Note: the PDK is modified. The flow below ran on ASAP7 with modified .lib files, in which the cells' delays, pin capacitances and power were randomly rescaled. The results are therefore not those of the original ASAP7. The other PDK files (.lef, .gds, wire RC) are unchanged.

`config.mk`:
```
export PLATFORM = asap7
export DESIGN_NAME = multicycle_control
export DESIGN_NICKNAME = d
export VERILOG_FILES = /design/src/rtl/multicycle_control.sv
export SDC_FILE = /design/constraint.sdc
export NUM_CORES = 1
export LEC_CHECK = 0
export ABC_AREA = 1
export BC_NLDM_LIB_FILES = /design/modified/asap7sc7p5t_AO_RVT_FF_nldm_211120.lib /design/modified/asap7sc7p5t_INVBUF_RVT_FF_nldm_220122.lib /design/modified/asap7sc7p5t_OA_RVT_FF_nldm_211120.lib /design/modified/asap7sc7p5t_SIMPLE_RVT_FF_nldm_211120.lib /design/modified/asap7sc7p5t_SEQ_RVT_FF_nldm_220123.lib
export BUFFER_PORTS_ARGS = -buffer_cell BUFx2_ASAP7_75t_R
export CORE_MARGIN = 1
export CORE_UTILIZATION = 55
export CORNER = BC
export CTS_CLUSTER_DIAMETER = 40
export DETAILED_ROUTE_END_ITERATION = 12
export GPL_ROUTABILITY_DRIVEN = 0
export PLACE_DENSITY_LB_ADDON = 0.15
export RECOVER_POWER = 50
export SLEW_MARGIN = 20
export SYNTH_ARGS = -nofsm -noshare
export SYNTH_HDL_FRONTEND = slang
export SYNTH_SLANG_ARGS = --single-unit
```
`constraint.sdc`:
```
# times in ps, capacitances in fF
create_clock -name clk -period 490 [get_ports clk]
set_input_delay 98 -clock clk [delete_from_list [all_inputs] [get_ports clk]]
set_output_delay 98 -clock clk [all_outputs]
set_load 10 [all_outputs]
```
`src/rtl/multicycle_control.sv`:
```
// multicycle_control: multi-cycle MIPS main control FSM driving datapath enables and mux selects from the current state
module multicycle_control #(
  parameter int STATE_W = 4
) (
  input  logic               clk,
  input  logic               rst_n,
  input  logic [5:0]         opcode,
  input  logic               mem_ready,
  output logic               PCWrite,
  output logic               PCWriteCond,
  output logic               IorD,
  output logic               MemRead,
  output logic               MemWrite,
  output logic               IRWrite,
  output logic               MemtoReg,
  output logic               RegDst,
  output logic               RegWrite,
  output logic               ALUSrcA,
  output logic [1:0]         ALUSrcB,
  output logic [1:0]         ALUOp,
  output logic [1:0]         PCSource,
  output logic               instr_done,
  output logic               illegal_op,
  output logic [STATE_W-1:0] state
);
  typedef enum logic [3:0] {
    FETCH  = 4'd0,
    DECODE = 4'd1,
    MEMADR = 4'd2,
    MEMRD  = 4'd3,
    MEMWB  = 4'd4,
    MEMWR  = 4'd5,
    EXEC   = 4'd6,
    ALUWB  = 4'd7,
    BRANCH = 4'd8,
    JUMP   = 4'd9,
    ADDIEX = 4'd10,
    ADDIWB = 4'd11
  } state_t;
  localparam logic [5:0] OP_R    = 6'b000000;
  localparam logic [5:0] OP_LW   = 6'b100011;
  localparam logic [5:0] OP_SW   = 6'b101011;
  localparam logic [5:0] OP_BEQ  = 6'b000100;
  localparam logic [5:0] OP_J    = 6'b000010;
  localparam logic [5:0] OP_ADDI = 6'b001000;
  state_t state_q, state_d;
  always_ff @(posedge clk or negedge rst_n) begin
    if (!rst_n) state_q <= FETCH;
    else        state_q <= state_d;
  end
  // Outputs are decoded only while out of reset, so an abort never leaks a write pulse.
  always_comb begin
    PCWrite     = 1'b0;
    PCWriteCond = 1'b0;
    IorD        = 1'b0;
    MemRead     = 1'b0;
    MemWrite    = 1'b0;
    IRWrite     = 1'b0;
    MemtoReg    = 1'b0;
    RegDst      = 1'b0;
    RegWrite    = 1'b0;
    ALUSrcA     = 1'b0;
    ALUSrcB     = 2'b00;
    ALUOp       = 2'b00;
    PCSource    = 2'b00;
    instr_done  = 1'b0;
    illegal_op  = 1'b0;
    state_d     = FETCH;
    if (rst_n) begin
      case (state_q)
        FETCH: begin
          MemRead = 1'b1;
          ALUSrcB = 2'b01;
          IRWrite = mem_ready;
          PCWrite = mem_ready;
          state_d = mem_ready ? DECODE : FETCH;
        end
        DECODE: begin
          ALUSrcB = 2'b11;
          case (opcode)
            OP_R:         state_d = EXEC;
            OP_LW, OP_SW: state_d = MEMADR;
            OP_BEQ:       state_d = BRANCH;
            OP_J:         state_d = JUMP;
            OP_ADDI:      state_d = ADDIEX;
            default: begin
              illegal_op = 1'b1;
              instr_done = 1'b1;
              state_d    = FETCH;
            end
          endcase
        end
        MEMADR: begin
          ALUSrcA = 1'b1;
          ALUSrcB = 2'b10;
          state_d = opcode == OP_SW ? MEMWR : opcode == OP_LW ? MEMRD : FETCH;
        end
        MEMRD: begin
          MemRead = 1'b1;
          IorD    = 1'b1;
          state_d = mem_ready ? MEMWB : MEMRD;
        end
        MEMWB: begin
          RegWrite   = 1'b1;
          MemtoReg   = 1'b1;
          instr_done = 1'b1;
        end
        MEMWR: begin
          MemWrite   = 1'b1;
          IorD       = 1'b1;
          instr_done = mem_ready;
          state_d    = mem_ready ? FETCH : MEMWR;
        end
        EXEC: begin
          ALUSrcA = 1'b1;
          ALUOp   = 2'b10;
          state_d = ALUWB;
        end
        ALUWB: begin
          RegWrite   = 1'b1;
          RegDst     = 1'b1;
          instr_done = 1'b1;
        end
        BRANCH: begin
          ALUSrcA     = 1'b1;
          ALUOp       = 2'b01;
          PCWriteCond = 1'b1;
          PCSource    = 2'b01;
          instr_done  = 1'b1;
        end
        JUMP: begin
          PCWrite    = 1'b1;
          PCSource   = 2'b10;
          instr_done = 1'b1;
        end
        ADDIEX: begin
          ALUSrcA = 1'b1;
          ALUSrcB = 2'b10;
          state_d = ADDIWB;
        end
        ADDIWB: begin
          RegWrite   = 1'b1;
          instr_done = 1'b1;
        end
        default: state_d = FETCH;
      endcase
    end
  end
  assign state = STATE_W'(state_q);
endmodule

```
`asap7_excerpts/config.mk`:
```
# From asap7/config.mk (excerpt)
# A value set with ?= is a default, which the design's own settings replace.
export DONT_USE_CELLS          = *x1p*_ASAP7* *xp*_ASAP7*
export DONT_USE_CELLS          += SDF* ICG*
export IO_PLACER_H             ?= M4
export IO_PLACER_V             ?= M5
export MIN_ROUTING_LAYER       ?= M2
export MIN_CLK_ROUTING_LAYER   ?= M4
export MAX_ROUTING_LAYER       ?= M7
```
`asap7_excerpts/tech.lef`:
```
# From asap7/lef/asap7_tech_1x_201209.lef (excerpt)
LAYER M2
  TYPE ROUTING ;
  DIRECTION HORIZONTAL ;
  WIDTH 0.018 ;
  PITCH 0.045 0.036 ;
END M2
LAYER M3
  TYPE ROUTING ;
  DIRECTION VERTICAL ;
  PITCH 0.036 ;
  WIDTH 0.018 ;
END M3
LAYER M4
  TYPE ROUTING ;
  DIRECTION HORIZONTAL ;
  PITCH 0.048 ;
  WIDTH 0.024 ;
END M4
LAYER M5
  TYPE ROUTING ;
  DIRECTION VERTICAL ;
  PITCH 0.048 ;
  WIDTH 0.024 ;
END M5
LAYER M6
  TYPE ROUTING ;
  DIRECTION HORIZONTAL ;
  PITCH 0.064 ;
  WIDTH 0.032 ;
END M6
LAYER M7
  TYPE ROUTING ;
  DIRECTION VERTICAL ;
  PITCH 0.064 ;
  WIDTH 0.032 ;
  TYPE ROUTING ;
  DIRECTION VERTICAL ;
END M7
# From asap7/lef/asap7sc7p5t_28_R_1x_220121a.lef (excerpt)
SITE asap7sc7p5t
  CLASS CORE ;
  SIZE 0.054 BY 0.270 ;
END asap7sc7p5t
```
`asap7_excerpts/setRC.tcl`:
```
# From asap7/setRC.tcl (excerpt)
# kohm/um and fF/um, for estimates until the routed wires are extracted.
set_layer_rc -layer M2 -resistance 4.62311E-02 -capacitance 1.84542E-01
set_layer_rc -layer M3 -resistance 3.63251E-02 -capacitance 1.53955E-01
set_layer_rc -layer M4 -resistance 2.03083E-02 -capacitance 1.89434E-01
set_layer_rc -layer M5 -resistance 1.93005E-02 -capacitance 1.71593E-01
set_layer_rc -layer M6 -resistance 1.18619E-02 -capacitance 1.76146E-01
set_layer_rc -layer M7 -resistance 1.25311E-02 -capacitance 1.47030E-01
set_wire_rc -signal -resistance 3.23151E-02 -capacitance 1.73323E-01
set_wire_rc -clock -resistance 5.13971E-02 -capacitance 1.44549E-01
```
`asap7_excerpts/modified/cells.lib`:
```
/* Modified .lib (not the original ASAP7 values) */
/* Excerpt of the modified library that the flow read. It holds, for a selection of cell families,
   the type with the most instances after synthesis (run 1). It also covers part of the worst setup
   path after synthesis (run 1). Some of that path's arcs have their delay table, with only the
   index points near the path's slews and loads. Where several tables fit an arc's edges, the
   slowest sets its delay; tables that set no delay on this path are left out. The other tables are
   samples, cut to their first index points. Units and nominal conditions, the same in each file,
   are given once. Other cells, attributes and tables are omitted. */
/* /design/modified/asap7sc7p5t_AO_RVT_FF_nldm_211120.lib (modified) */
library (asap7sc7p5t_AO_RVT_FF_nldm_211120) {
  delay_model : table_lookup;
  capacitive_load_unit (1,ff);
  leakage_power_unit : "1pW";
  time_unit : "1ps";
  voltage_unit : "1V";
  nom_voltage : 0.77;
  lu_table_template (delay_template_7x7_x1) {
    variable_1 : input_net_transition;
    variable_2 : total_output_net_capacitance;
  }
  power_lut_template (power_template_7x7_x1) {
    variable_1 : input_transition_time;
    variable_2 : total_output_net_capacitance;
  }
  cell (AO21x1_ASAP7_75t_R) {
    area : 0.08748;
    pin (Y) {
      direction : output;
      function : "(A1 * A2) + (B)";
      timing () {
        related_pin : "B";
        timing_sense : positive_unate;
        timing_type : combinational;
        when : "(!A1 * A2)";
        cell_fall (delay_template_7x7_x1) {
          index_1 ("40, 80, 160");
          index_2 ("5.76, 11.52");
          values ( \
            "33.5362, 46.6097", \
            "38.5759, 51.6926", \
            "46.3758, 59.5366" \
          );
        }
      }
    }
    pin (A1) {
      direction : input;
      capacitance : 0.477406;
    }
    pin (A2) {
      direction : input;
      capacitance : 0.488313;
    }
    pin (B) {
      direction : input;
      capacitance : 0.488537;
    }
  }
  cell (AOI21x1_ASAP7_75t_R) {
    area : 0.11664;
    leakage_power () {
      value : 159.969;
    }
    pin (Y) {
      direction : output;
      function : "(!A1 * !B) + (!A2 * !B)";
      internal_power () {
        related_pin : "B";
        when : "(!A1 * !A2)";
        rise_power (power_template_7x7_x1) {
          index_1 ("5, 10, 20");
          index_2 ("0.36, 0.72, 1.44");
          values ( \
            "0.42224, 0.428457, 0.434918", \
            "0.415134, 0.418583, 0.424667", \
            "0.420653, 0.421886, 0.4241" \
          );
        }
      }
    }
    pin (A1) {
      direction : input;
      capacitance : 0.954638;
    }
    pin (A2) {
      direction : input;
      capacitance : 0.839123;
    }
    pin (B) {
      direction : input;
      capacitance : 0.956047;
    }
  }
}
/* /design/modified/asap7sc7p5t_INVBUF_RVT_FF_nldm_220122.lib (modified) */
library (asap7sc7p5t_INVBUF_RVT_FF_nldm_211120) {
  lu_table_template (delay_template_7x7_x1) {
    variable_1 : input_net_transition;
    variable_2 : total_output_net_capacitance;
  }
  cell (BUFx4f_ASAP7_75t_R) {
    area : 0.11664;
    pin (Y) {
      direction : output;
      function : "A";
      timing () {
        related_pin : "A";
        timing_sense : positive_unate;
        timing_type : combinational;
        cell_fall (delay_template_7x7_x1) {
          index_1 ("5, 10, 20");
          index_2 ("2.88, 5.76, 11.52");
          values ( \
            "16.793, 19.6581, 24.6028", \
            "19.0019, 21.8741, 26.8097", \
            "23.0112, 25.8259, 30.7811" \
          );
        }
      }
    }
    pin (A) {
      direction : input;
      capacitance : 0.828362;
    }
  }
  cell (BUFx6f_ASAP7_75t_R) {
    area : 0.1458;
    leakage_power () {
      value : 464.455;
    }
    pin (Y) {
      direction : output;
      function : "A";
    }
    pin (A) {
      direction : input;
      capacitance : 1.0132;
    }
  }
  cell (INVx1_ASAP7_75t_R) {
    area : 0.04374;
    leakage_power () {
      value : 41.4226;
    }
    pin (Y) {
      direction : output;
      function : "!A";
    }
    pin (A) {
      direction : input;
      capacitance : 0.587996;
    }
  }
  cell (INVx2_ASAP7_75t_R) {
    area : 0.05832;
    pin (Y) {
      direction : output;
      function : "!A";
      timing () {
        related_pin : "A";
        timing_sense : negative_unate;
        timing_type : combinational;
        cell_rise (delay_template_7x7_x1) {
          index_1 ("10, 20");
          index_2 ("1.44, 2.88, 5.76, 11.52");
          values ( \
            "6.02635, 8.1881, 11.8372, 19.1653", \
            "7.92859, 10.8124, 15.2053, 22.5301" \
          );
        }
      }
    }
    pin (A) {
      direction : input;
      capacitance : 1.13559;
    }
  }
}
/* /design/modified/asap7sc7p5t_OA_RVT_FF_nldm_211120.lib (modified) */
library (asap7sc7p5t_OA_RVT_FF_nldm_211120) {
  lu_table_template (delay_template_7x7_x1) {
    variable_1 : input_net_transition;
    variable_2 : total_output_net_capacitance;
  }
  cell (OA211x2_ASAP7_75t_R) {
    area : 0.11664;
    leakage_power () {
      value : 127.449;
    }
    pin (Y) {
      direction : output;
      function : "(A1 * B * C) + (A2 * B * C)";
      timing () {
        related_pin : "A1";
        timing_sense : positive_unate;
        timing_type : combinational;
        cell_rise (delay_template_7x7_x1) {
          index_1 ("5, 10, 20");
          index_2 ("1.44, 2.88, 5.76");
          values ( \
            "26.1347, 30.0287, 36.4603", \
            "28.0512, 31.8161, 38.2786", \
            "31.7413, 35.5976, 42.0358" \
          );
        }
      }
    }
    pin (A1) {
      direction : input;
      capacitance : 0.524931;
    }
    pin (A2) {
      direction : input;
      capacitance : 0.553306;
    }
    pin (B) {
      direction : input;
      capacitance : 0.423906;
    }
    pin (C) {
      direction : input;
      capacitance : 0.433843;
    }
  }
}
/* /design/modified/asap7sc7p5t_SIMPLE_RVT_FF_nldm_211120.lib (modified) */
library (asap7sc7p5t_SIMPLE_RVT_FF_nldm_250407) {
  lu_table_template (delay_template_7x7) {
    variable_1 : input_net_transition;
    variable_2 : total_output_net_capacitance;
  }
  power_lut_template (power_template_7x7) {
    variable_1 : input_transition_time;
    variable_2 : total_output_net_capacitance;
  }
  cell (AND2x2_ASAP7_75t_R) {
    area : 0.08748;
    cell_leakage_power : 202.885;
    leakage_power () {
      value : 202.885;
    }
    pin (Y) {
      direction : output;
      function : "(A * B)";
      timing () {
        related_pin : "A";
        timing_sense : positive_unate;
        timing_type : combinational;
        cell_rise (delay_template_7x7) {
          index_1 ("5, 10");
          index_2 ("1.44, 2.88, 5.76");
          values ( \
            "19.4975, 22.8361, 28.5951", \
            "20.7989, 24.1343, 29.8858" \
          );
        }
      }
    }
    pin (A) {
      direction : input;
      capacitance : 0.492008;
    }
    pin (B) {
      direction : input;
      capacitance : 0.502;
    }
  }
  cell (NAND2x1_ASAP7_75t_R) {
    area : 0.08748;
    cell_leakage_power : 88.3576;
    leakage_power () {
      value : 88.3576;
    }
    pin (Y) {
      direction : output;
      function : "(!A) + (!B)";
      timing () {
        related_pin : "A";
        timing_sense : negative_unate;
        timing_type : combinational;
        cell_rise (delay_template_7x7) {
          index_1 ("5, 10");
          index_2 ("0.72, 1.44, 2.88");
          values ( \
            "11.9426, 15.0261, 21.0199", \
            "14.4667, 17.5686, 23.6033" \
          );
        }
      }
    }
    pin (A) {
      direction : input;
      capacitance : 1.10056;
    }
    pin (B) {
      direction : input;
      capacitance : 1.10216;
    }
  }
  cell (NOR2x1_ASAP7_75t_R) {
    area : 0.08748;
    cell_leakage_power : 110.554;
    leakage_power () {
      value : 110.554;
    }
    pin (Y) {
      direction : output;
      function : "(!A * !B)";
      timing () {
        related_pin : "B";
        timing_sense : negative_unate;
        timing_type : combinational;
        cell_fall (delay_template_7x7) {
          index_1 ("5, 10, 20, 40");
          index_2 ("5.76, 11.52");
          values ( \
            "21.0262, 36.8003", \
            "22.8683, 38.6829", \
            "26.5633, 42.4348", \
            "33.6938, 50.0088" \
          );
        }
      }
      internal_power () {
        related_pin : "B";
        rise_power (power_template_7x7) {
          index_1 ("5, 10");
          index_2 ("0.72, 1.44, 2.88");
          values ( \
            "0.670194, 0.685682, 0.698139", \
            "0.652973, 0.665818, 0.682745" \
          );
        }
      }
    }
    pin (A) {
      direction : input;
      capacitance : 0.871552;
    }
    pin (B) {
      direction : input;
      capacitance : 0.883352;
    }
  }
  cell (NOR3x1_ASAP7_75t_R) {
    area : 0.16038;
    pin (Y) {
      direction : output;
      function : "(!A * !B * !C)";
      timing () {
        related_pin : "A";
        timing_sense : negative_unate;
        timing_type : combinational;
        cell_fall (delay_template_7x7) {
          index_1 ("20, 40");
          index_2 ("0.72, 1.44");
          values ( \
            "11.762, 14.7442", \
            "14.8248, 18.6681" \
          );
        }
      }
    }
    pin (A) {
      direction : input;
      capacitance : 1.14818;
    }
    pin (B) {
      direction : input;
      capacitance : 1.11719;
    }
    pin (C) {
      direction : input;
      capacitance : 1.08576;
    }
  }
  cell (OR2x2_ASAP7_75t_R) {
    area : 0.08748;
    cell_leakage_power : 184.762;
    leakage_power () {
      value : 184.762;
    }
    pin (Y) {
      direction : output;
      function : "(A) + (B)";
      timing () {
        related_pin : "A";
        timing_sense : positive_unate;
        timing_type : combinational;
        cell_rise (delay_template_7x7) {
          index_1 ("5, 10");
          index_2 ("1.44, 2.88, 5.76");
          values ( \
            "17.7118, 20.6324, 25.781", \
            "19.6471, 22.5601, 27.7182" \
          );
        }
      }
    }
    pin (A) {
      direction : input;
      capacitance : 0.470778;
    }
    pin (B) {
      direction : input;
      capacitance : 0.469074;
    }
  }
  cell (TIEHIx1_ASAP7_75t_R) {
    area : 0.04374;
    cell_leakage_power : 1.52213;
    leakage_power () {
      value : 1.52213;
    }
    pin (H) {
      direction : output;
      function : "1";
    }
  }
}
/* /design/modified/asap7sc7p5t_SEQ_RVT_FF_nldm_220123.lib (modified) */
library (asap7sc7p5t_SEQ_RVT_FF_nldm_220123) {
  lu_table_template (delay_template_7x7) {
    variable_1 : input_net_transition;
    variable_2 : total_output_net_capacitance;
  }
  power_lut_template (passive_power_template_7x1) {
    variable_1 : input_transition_time;
  }
  cell (DFFASRHQNx1_ASAP7_75t_R) {
    area : 0.37908;
    leakage_power () {
      value : 484.304;
    }
    pin (QN) {
      direction : output;
      function : "IQN";
      timing () {
        related_pin : "CLK";
        timing_sense : non_unate;
        timing_type : rising_edge;
        cell_rise (delay_template_7x7) {
          index_1 ("5, 10");
          index_2 ("0.72, 1.44");
          values ( \
            "57.263, 62.7375", \
            "59.6115, 65.1016" \
          );
        }
      }
    }
    pin (CLK) {
      direction : input;
      capacitance : 0.493089;
      internal_power () {
        when : "(!D * !RESETN * !SETN * !QN)";
        rise_power (passive_power_template_7x1) {
          index_1 ("5, 10, 20");
          values ( \
            "0.41478, 0.408778, 0.402965" \
          );
        }
      }
    }
    pin (D) {
      direction : input;
      capacitance : 0.61096;
    }
    pin (RESETN) {
      direction : input;
      capacitance : 0.786851;
    }
    pin (SETN) {
      direction : input;
      capacitance : 1.14117;
    }
    ff (IQN,IQNN) {
      clear : "!SETN";
      clocked_on : "CLK";
      next_state : "!D";
      preset : "!RESETN";
    }
  }
}
```
Results with the modified .lib:
# Yosys cells after proc, flatten, opt, wreduce, memory -nomap -nowiden
# Index checks and enable logic that the tools add are counted.
[totals]
elab_cells = 66
in_bits = 9
regBits = 4
[op_classes]
n_reduce_logical = 10
muxes = 39
eq_ne = 16
[op_table]
columns = ["op", "count"]
rows = [
  ["one-hot mux 4 bit (7 select lines)", 1],
  ["two-way mux 1 bit", 24],
  ["one-hot mux 4 bit (5 select lines)", 1],
  ["equality test 4 x 3 -> 1 bit (second input constant)", 4],
  ["equality test 4 bit (second input constant)", 4],
  ["equality test 6 bit (second input constant)", 2],
  ["two-way mux 3 bit", 3],
  ["equality test 4 x 2 -> 1 bit (second input constant)", 2],
  ["two-way mux 2 bit", 4],
  ["one-hot mux 2 bit (2 select lines)", 2],
  ["OR reduction 2 bit", 4],
  ["equality test 6 x 2 -> 1 bit (second input constant)", 1],
  ["equality test 6 x 3 -> 1 bit (second input constant)", 1],
  ["equality test 6 x 4 -> 1 bit (second input constant)", 1],
  ["logical NOT 6 bit", 1],
  ["one-hot mux 2 bit (3 select lines)", 1],
  ["OR reduction 6 bit", 1],
  ["OR reduction 5 bit", 1],
  ["equality test 4 x 1 -> 1 bit (second input constant)", 1],
  ["logical NOT 4 bit", 1],
  ["two-way mux 4 bit", 1],
  ["OR reduction 4 bit", 1],
  ["one-hot mux 1 bit (3 select lines)", 1],
  ["OR reduction 3 bit", 1],
  ["one-hot mux 1 bit (2 select lines)", 1],
]

# Logic depth before layout (Yosys ltp)
# Gate-level depths: netlist (run 1).
[depth]
depth_word = 5
mapped_depth = 11
mapped_depth_nobuf = 10

# Worst setup path after synthesis (run 1)
# Ideal clock, no wire load.
[synth_timing]
path_kind = "input-to-output"
from = "input rst_n"
to = "output IorD"
arrival_ps = 241.7
path_buffers = 1
slack_ps = 150.3
cell_stages = 6
path_cell_list = "BUFx4f INVx2 NOR3x1 INVx2 NOR2x1 AO21x1"
[synth_via]
elab_chain_len = 1
[synth_rtl]
columns = ["item", "line_no", "rtl"]
rows = [
  ["start, declared", "6", "input logic rst_n,"],
  ["two-way mux 1 bit", "69", "if (rst_n) begin"],
  ["end, declared", "11", "output logic IorD,"],
]
# Every way passes these cells.

# Final worst setup path (run 1)
[layout_timing]
from = "register state_q[1], in the netlist state[1]"
to = "output illegal_op"
[layout_via]
elab_chain_len = 3
[layout_rtl]
columns = ["item", "line_no", "rtl"]
rows = [
  ["start, declared", "46", "state_t state_q, state_d;"],
  ["start signal, assigned", "49", "else state_q <= state_d;"],
  ["equality test 4 x 1 -> 1 bit", "70", "case (state_q)"],
  ["two-way mux 1 bit", "70", ""],
  ["two-way mux 1 bit", "69", ""],
  ["end, declared", "23", "output logic illegal_op,"],
]
# Every way passes these cells.

# The excerpt's cells in the synthesized netlist (run 1)
[synth_cells_by_type]
columns = ["cell", "count", "total_area_um2"]
rows = [
  ["INVx1", 25, 1.094],
  ["NOR2x1", 23, 2.012],
  ["AOI21x1", 15, 1.750],
  ["AND2x2", 7, 0.612],
  ["NOR3x1", 6, 0.962],
  ["NAND2x1", 5, 0.437],
  ["DFFASRHQNx1", 4, 1.516],
  ["BUFx6f", 3, 0.437],
  ["INVx2", 3, 0.175],
  ["BUFx4f", 2, 0.233],
  ["OA211x2", 1, 0.117],
  ["AO21x1", 1, 0.087],
  ["OR2x2", 1, 0.087],
  ["TIEHIx1", 1, 0.044],
  ["other types (13)", 26, 3.018],
  ["all cells", 123, 12.583],
]

# Worst setup path after synthesis (run 1), arc by arc
# Ideal clock, no wire load.
[synth_launch]
path_kind = "input-to-output"
input_arrival_ps = 98.0
[synth_arcs]
columns = ["cell", "pins", "edge_in_out", "input_slew_ps", "load_fF", "arc_delay_ps"]
rows = [
  ["BUFx4f", "A to Y", "fall to fall", 0.0, 5.95, 17.6],
  ["INVx2", "A to Y", "fall to rise", 14.0, 7.81, 15.8],
  ["NOR3x1", "A to Y", "rise to fall", 24.5, 1.14, 14.3],
  ["INVx2", "A to Y", "fall to rise", 18.6, 3.80, 11.8],
  ["NOR2x1", "B to Y", "rise to fall", 14.9, 10.49, 37.7],
  ["AO21x1", "B to Y", "fall to fall", 66.1, 10.00, 46.5],
]
[synth_capture]
arrival_ps = 241.7
required_time_ps = 392.0
slack_ps = 150.3

Results with the modified .lib:
==> run_results.csv, run 1 <==
group,metric,value,unit
drt,via_per_inst,5.71,
timing,relSlewSlack,66.8,%
timing,period_minus_slack,392,ps
worst_setup_path,crit_required,392,ps
status,status,"finished clean",
clocking,cts_resized,0,
yosys,ys_seq_area_share,12.1,%
timing,finalSetupTns,0,ps
clocking,cts_buffer_depth,2,
worst_setup_path,cp_data_arrival_time,294,ps
hold_path,hp-class,"input pin to asynchronous set/reset pin",
placed_design,hpwlAfterDp,213,µm
clocking,path_clk_slew,9,ps
timing,layout_setup_ws,98.0,ps
global_route,grt_use_total,7.07,%
yosys,synth-adder-area-share,0,%
drt,dr_wl_m4,23,µm
clocking,clkLatencyLatePin,33,ps
floorplanning,ios,31,
yosys,synth_comb_area_leader,"simple AND/OR/NAND/NOR gates",
timing,tightest_slew,106,ps
drt,routed-wl-m3,115,µm
floorplanning,dieWidth,6.78,µm
floorplanning,die_h,6.78,µm
timing,maxSlewViolCount,0,
finish,layout_common_cells,"BUFx2, INVx1, NOR2x1",
drt,wl_m2,89,µm
worst_setup_path,crit_path_max_fanout,5,
drt,wl_per_cell,1.30,µm
worst_setup_path,cp-start-kind,"register",
floorplanning,num_rows,17,
yosys,synth-seq-cells,4,
yosys,yosysWarnings,1,
global_route,grt_pass1_vias,984,
finish,utilization,69.5,%
timing,hold_violations,0,
drt,drt_pass1_iterations,1,
timing,setup_viol,0,
drt,via_count,1062,
clocking,ctsHoldBuffers,0,
floorplanning,core_area,21.8,µm²
clocking,cts-root-buf,"BUFx2",
yosys,ys_types,27,
drt,top_layer_used,"M5",
finish,drive_above_1_share,36.2,%
power_and_ir_drop,power.leakage,16.9,nW
timing,rsz0062_at_grt,"no",
finish,final_common_cell,"BUFx2",
global_route,grt.overflow.total,0,
clocking,cts_buffers,3,
yosys,avgSynthCellArea,0.102,µm²
worst_setup_path,r2r-start,"state[1]",
finish,num_antenna_cells,0,
timing,clock.fmax,2.55,GHz
yosys,synthSimpleGateAreaFrac,46.6,%
global_route,grt_max_degree,14,
drt,drt-initial-drc-count,0,
drt,postRouteAntennaNets,0,
yosys,synth_xor_area_share,0,%
floorplanning,start_util,57.7,%
placed_design,placed_cells,183,
power_and_ir_drop,p_per_area,2600,nW/µm²
power_and_ir_drop,ir_drop,560,µV
clocking,htree_levels,1,
finish,largest_register_ffs,4,
drt,drt_wl_total,241,µm
clocking,tritoncts,"built",
clocking,cts_setup_buffers,0,
placed_design,post-place-ws,128,ps
worst_setup_path,critPathCaptureType,"output port",
job,maxCapViolCount,0,
worst_setup_path,crit_type,"register to output port",
timing,post-route-period-util,80.0,%
timing,finalClockSkew,1.05,ps
placed_design,numPortBuffers,30,
finish,finalNonFillerCells,186,
clocking,clock_sinks,4,
worst_setup_path,r2r_cells,8,
global_route,grt_pass1_wl,406,µm
finish,nNetsFinal,163,
worst_setup_path,startpoint,"state[1]",
timing,holdWs,60.1,ps
floorplanning,dieArea,46.0,µm²
yosys,synth_compound_area_share,21.4,%
yosys,syn_inst,123,
drt,drc,0,
yosys,syn_area,12.6,µm²
finish,syn_to_final_growth,20.5,%
[layout make-up]
class	instances	area [µm²]
clock buffers	3	0.219
fillers	144	6.65
inverters	32	1.63
multi-input cells	79	8.44
flip-flops and latches	4	1.52
well taps	34	0.991
tie cells	4	0.175
repair buffers	30	2.19
[power breakdown]
| part | internal, W | switching (W) |
|---|---|---|
| Clock | 0.00000655 | 0.00000434 |
| Combinational | 0.00000557 | 0.0000131 |
| Sequential | 0.00000917 | 0.000000644 |
| Total | 0.0000213 | 0.0000181 |
[synthesized netlist by cell type, drive strengths merged]
cell type,count,area [µm²]
NAND2,7,0.729
OR2,1,0.0875
OA211,1,0.117
INV,32,1.65
NOR2,28,2.74
TIEHI,1,0.0437
AND3,7,0.627
AND2,7,0.612
AND4,1,0.102
BUF,7,0.816
NOR3,6,0.962
AOI22,2,0.292
OA21,1,0.102
AOI21,15,1.75
AO21,1,0.0875
DFFASRHQN,4,1.52
AOI211,2,0.350
[layer usage]
layer,vias up,GRT usage [%]
M7,-,0
M2,556,15.4
M1,426,-
M4,21,2.50
M6,0,0
M3,59,13.7
M5,0,2.96
[path summary, 6_finish.rpt]
| kind | end | slack [ps] |
|---|---|---|
| max | illegal_op | 98 |
| min | state[3] | 60 |
| max reg2reg | state[1] | 249 |
| min reg2reg | state[3] | 120 |
| max in group asynchronous | state[1] | 418 |
| min in group clk | state[1] | 91 |
[worst max-delay path, stage by stage (launching register included)]
cell	delay, ps
DFFASRHQNx1	105
INVx6	15
NOR2x1	20
INVx1	26
NOR3x1	15
INVx1	9
AOI211x1	10
AND2x2	26
BUFx2	33
[logic make-up (layout without fill, tap and decap cells)]
| kind of cell | Yosys count | in the layout |
|---|---|---|
| flops | 4 | 4 |
| simple gates | 57 | 57 |
| compound gates | 22 | 22 |
| other cells | 1 | 4 |
| buf+inv | 39 | 65 |
[stage by stage]
stage	power, W	cell area (µm²)
2_1_floorplan	0.0000249	12.7
3_3_place_gp	0.0000287	15.1
3_5_place_dp	0.0000289	15.1
4_1_cts	0.0000397	15.3
5_1_grt	0.0000408	15.2
6_report	0.0000394	15.2
Power figures use the tool's default switching activity.
==> inputs of run 2 (changes only) <==
Settings changed: CORE_UTILIZATION 55 to 52.
Clock period 490 ps to 370 ps, I/O delays scaled along.
Results with the modified .lib:
==> run_results.csv, run 2 (synthesis gave the netlist of run 1 again) <==
group,metric,value,unit
placed_design,numPortBuffers,30,
timing,rsz0062_at_grt,"no",
timing,maxSlewViolCount,0,
finish,nNetsFinal,164,
floorplanning,num_rows,17,
finish,layout_common_cells,"BUFx2, INVx1, NOR2x1",
clocking,clkLatencyLatePin,33,ps
timing,post-route-period-util,96.2,%
clocking,cts_buffers,3,
drt,via_per_inst,5.39,
clocking,cts_setup_buffers,0,
drt,drt_pass1_iterations,2,
placed_design,hpwlAfterDp,211,µm
timing,period_minus_slack,356,ps
drt,via_count,1007,
placed_design,post-place-ws,51.0,ps
worst_setup_path,r2r-end,"state[0]",
status,status,"finished clean",
worst_setup_path,r2r-start,"state[1]",
timing,finalSetupTns,0,ps
worst_setup_path,cp_slowest_cell,"DFFASRHQNx1",
drt,wl_per_cell,1.24,µm
power_and_ir_drop,power.leakage,17.1,nW
worst_setup_path,cp_slowest_stage_delay,103,ps
floorplanning,ios,31,
finish,largest_register_ffs,4,
clocking,tritoncts,"built",
global_route,grt_pass1_vias,991,
finish,num_antenna_cells,0,
worst_setup_path,cp-start-kind,"register",
clocking,htree_levels,1,
drt,postRouteAntennaNets,0,
worst_setup_path,critPathCaptureType,"output port",
worst_setup_path,r2r_cells,7,
global_route,grt_use_total,6.08,%
clocking,ctsHoldBuffers,0,
clocking,cts_buffer_depth,2,
job,maxCapViolCount,0,
floorplanning,dieArea,47.9,µm²
timing,finalClockSkew,0.977,ps
global_route,grt_max_degree,14,
global_route,grt.overflow.total,0,
worst_setup_path,crit_required,296,ps
floorplanning,die_h,6.92,µm
floorplanning,dieWidth,6.92,µm
floorplanning,core_area,22.3,µm²
timing,tightest_slew,102,ps
worst_setup_path,rrSetupSlack,119,ps
drt,drt-initial-drc-count,24,
global_route,grt_pass1_wl,400,µm
timing,relSlewSlack,68.3,%
power_and_ir_drop,power,0.0000522,W
floorplanning,start_util,56.4,%
power_and_ir_drop,ir_drop,761,µV
clocking,path_clk_slew,9,ps
timing,hold_violations,0,
worst_setup_path,crit_path_max_fanout,6,
worst_setup_path,crit_path_cell_trace,"NAND2x2 -> NOR3x1 -> INVx1 -> AOI211x1 -> AND2x2 -> BUFx2",
timing,setup_viol,0,
finish,final_common_cell,"BUFx2",
timing,clock.fmax,2.81,GHz
drt,drt_wl_total,232,µm
finish,nFillCells,144,
worst_setup_path,crit_type,"register to output port",
drt,drc,0,
worst_setup_path,cp_data_arrival_time,282,ps
timing,layout_setup_ws,14.1,ps
power_and_ir_drop,p_per_area,3420,nW/µm²
worst_setup_path,startpoint,"state[2]",
clocking,clock_sinks,4,
worst_setup_path,worst-path-buf-inv,2,
finish,syn_to_final_growth,21.2,%
worst_setup_path,path_delay_family,"flip-flops",
clocking,cts_resized,0,
clocking,cts-root-buf,"BUFx2",
hold_path,hp-class,"input pin to asynchronous set/reset pin",
finish,drive_above_1_share,37.3,%
run 2: changes by cell type in the layout (fill, tap and decap cells not counted), sizes merged:
cell,previous run,this run
BUF,33,34
run 2: through the flow:
| stage | instance area, µm² | cells | hold WS [ps] | util [%] |
|---|---|---|---|---|
| 5_1_grt | 15.3 | 187 | 35.9 | 68.4 |
| 3_5_place_dp | 15.2 | 184 | 69.3 | 68.0 |
| 3_3_place_gp | 15.2 | 184 | 69.3 | 68.0 |
| 6_report | 15.3 | 187 | 36.0 | 68.4 |
| 2_1_floorplan | 12.7 | 126 | 47.8 | - |
| 4_1_cts | 15.4 | 187 | 36.2 | 69.0 |
run 2: how the worst max path moves through the flow:
stage / endpoint / slack, ps / depth (start not counted)
6_report: illegal_op / 14 / 6
5_1_grt: illegal_op / 7 / 8
4_1_cts: illegal_op / 14 / 6
3_5_place_dp: illegal_op / 51 / 6
3_3_place_gp: instr_done / 55 / 10
2_1_floorplan: ALUOp[0] / 68 / 5
run 2: power breakdown:
group / total, W / switching [W] / internal [W] / leakage [nW]
Sequential: 0.0000130 / 0.000000834 / 0.0000121 / 1.03
Combinational: 0.0000247 / 0.0000172 / 0.00000741 / 15.8
Clock: 0.0000146 / 0.00000588 / 0.00000868 / 0.232
Total: 0.0000522 / 0.0000239 / 0.0000282 / 17.1
run 2: routing by layer:
layer	up-vias	track usage (%)	share of wire, %	wire, µm
M1	427	-	-	-
M2	504	13.7	38	89
M3	62	12.0	47	110
M4	14	1.46	8.6	20
M5	0	2.45	4.7	11
M6	0	0	0	0
M7	-	0	0	0
run 2: area by class of cell:
cell class / count / area (µm²) / share of cell area (%)
multi-input cells: 79 / 8.44 / 55.4
flip-flops and latches: 4 / 1.52 / 9.94
clock buffers: 3 / 0.219 / 1.43
tie cells: 4 / 0.175 / 1.15
well taps: 34 / 0.991 / 6.50
inverters: 32 / 1.65 / 10.8
repair buffers: 31 / 2.26 / 14.8
==> inputs of run 3 (changes only) <==
Clock period 370 ps to 358 ps, I/O delays scaled along.
Results with the modified .lib:
==> run_results.csv, run 3 (synthesis gave the netlist of run 1 again) <==
group,metric,value,unit
finish,nFillCells,142,
power_and_ir_drop,intPower,0.0000294,W
power_and_ir_drop,combPwrFrac,47.4,%
timing,clock.fmax,2.89,GHz
clocking,htree_levels,1,
power_and_ir_drop,p_per_area,3510,nW/µm²
finish,final_common_cell,"BUFx2",
timing,rsz0062_at_grt,"no",
worst_setup_path,crit_path_max_fanout,5,
worst_setup_path,crit_type,"register to output port",
power_and_ir_drop,p_clk_share,27.7,%
worst_setup_path,cp_data_arrival_time,274,ps
floorplanning,start_util,56.4,%
drt,postRouteAntennaNets,0,
hold_path,hp-class,"input pin to asynchronous set/reset pin",
finish,multi_input_area,8.50,µm²
worst_setup_path,critPathCaptureType,"output port",
worst_setup_path,cp-start-kind,"register",
finish,utilization,69.0,%
power_and_ir_drop,swShare,45.7,%
timing,finalSetupTns,0,ps
clocking,cts_buffer_depth,2,
placed_design,numPortBuffers,30,
placed_design,placed_cells,185,
clocking,clkLatencyLatePin,33,ps
timing,setup_viol,0,
drt,via_per_inst,5.26,
power_and_ir_drop,ir_drop,940,µV
floorplanning,die_h,6.92,µm
drt,drc,0,
global_route,grt_max_degree,14,
timing,layout_setup_ws,12.5,ps
status,status,"finished clean",
power_and_ir_drop,power,0.0000541,W
worst_setup_path,crit_required,286,ps
timing,post-route-period-util,96.5,%
global_route,grt_pass1_wl,391,µm
global_route,grt.overflow.total,0,
clocking,clock_sinks,4,
job,maxCapViolCount,0,
power_and_ir_drop,power.leakage,17.5,nW
clocking,path_clk_slew,9,ps
finish,largest_register_ffs,4,
global_route,grt_pass1_vias,958,
timing,finalClockSkew,1.32,ps
drt,drt-initial-drc-count,11,
timing,maxSlewViolCount,0,
finish,syn_to_final_growth,22.4,%
finish,drive_above_1_share,38.3,%
power_and_ir_drop,seq_power_share,25.0,%
clocking,ctsHoldBuffers,0,
placed_design,hpwlAfterDp,213,µm
finish,layout_common_cells,"BUFx2, INVx1, NOR2x1",
finish,finalNonFillerCells,188,
finish,regArea,1.52,µm²
drt,drt_pass1_iterations,2,
floorplanning,ios,31,
clocking,cts_buffers,3,
clocking,cts_setup_buffers,0,
floorplanning,core_area,22.3,µm²
finish,num_antenna_cells,0,
floorplanning,num_rows,17,
finish,nNetsFinal,165,
global_route,grt_use_total,6.04,%
placed_design,post-place-ws,48.0,ps
timing,hold_violations,0,
drt,drt_wl_total,231,µm
timing,tightest_slew,97.0,ps
power_and_ir_drop,netSwitchingPower,0.0000247,W
clocking,cts-root-buf,"BUFx2",
clocking,tritoncts,"built",
timing,period_minus_slack,346,ps
drt,via_count,988,
clocking,cts_resized,0,
floorplanning,dieWidth,6.92,µm
timing,relSlewSlack,69.7,%
drt,wl_per_cell,1.23,µm
floorplanning,dieArea,47.9,µm²
[run 3: changes by cell type in the layout (fill, tap and decap cells not counted)]
cell,before,now
BUFx3,0,1
NOR2x1,25,24
NOR2x2,3,4
[run 3: cell type report]
| cell class | instances | area share, % |
|---|---|---|
| clock buffers | 3 | 1.42 |
| multi-input cells | 79 | 55.2 |
| inverters | 32 | 10.7 |
| repair buffers | 32 | 15.2 |
| flip-flops and latches | 4 | 9.85 |
| tie cells | 4 | 1.14 |
| well taps | 34 | 6.44 |
[run 3: final timing paths]
path / end / startpoint / cells past startpoint / slack [ps]
setup / recovery: instr_done / state[2] / 10 / 12
hold / removal: state[1] / rst_n / 1 / 34
setup reg to reg: state[0] / state[1] / 7 / 109
hold reg to reg: state[3] / state[3] / 3 / 116
max in group asynchronous: state[0] / rst_n / 1 / 311
min in group clk: state[1] / opcode[3] / 4 / 64
[run 3: power groups by stage]
stage                     combinational (W)  sequential (W)  clock (W)
after global placement            0.0000255       0.0000137          0
after global routing              0.0000266       0.0000135  0.0000161
after detailed placement          0.0000258       0.0000137          0
final                             0.0000256       0.0000135  0.0000150
after CTS                         0.0000259       0.0000135  0.0000152
after floorplan                   0.0000212       0.0000129          0
[run 3: worst max-delay path, stage by stage (launching register included)]
cell         delay (ps)
DFFASRHQNx1          96
BUFx3                37
NOR2x1               12
NOR2x1               18
AOI21x1               9
INVx1                 7
NOR2x1                8
INVx1                 7
AOI21x1               8
INVx1                 5
BUFx2                32
[run 3: stage by stage]
step                      hold WS [ps]  instance area, µm²
after CTS                         33.9                15.5
after global placement            66.8                15.3
final                             33.8                15.4
after floorplan                   45.4                12.7
after global routing              32.8                15.4
after detailed placement          67.0                15.3
[run 3: layer usage]
metal / GRT usage, % / vias up / wire length (µm)
M7: 0 / - / 0
M6: 0 / 0 / 0
M5: 1.75 / 0 / 6
M4: 1.29 / 13 / 11
M3: 12.2 / 41 / 112
M2: 14.0 / 505 / 101
M1: - / 429 / -
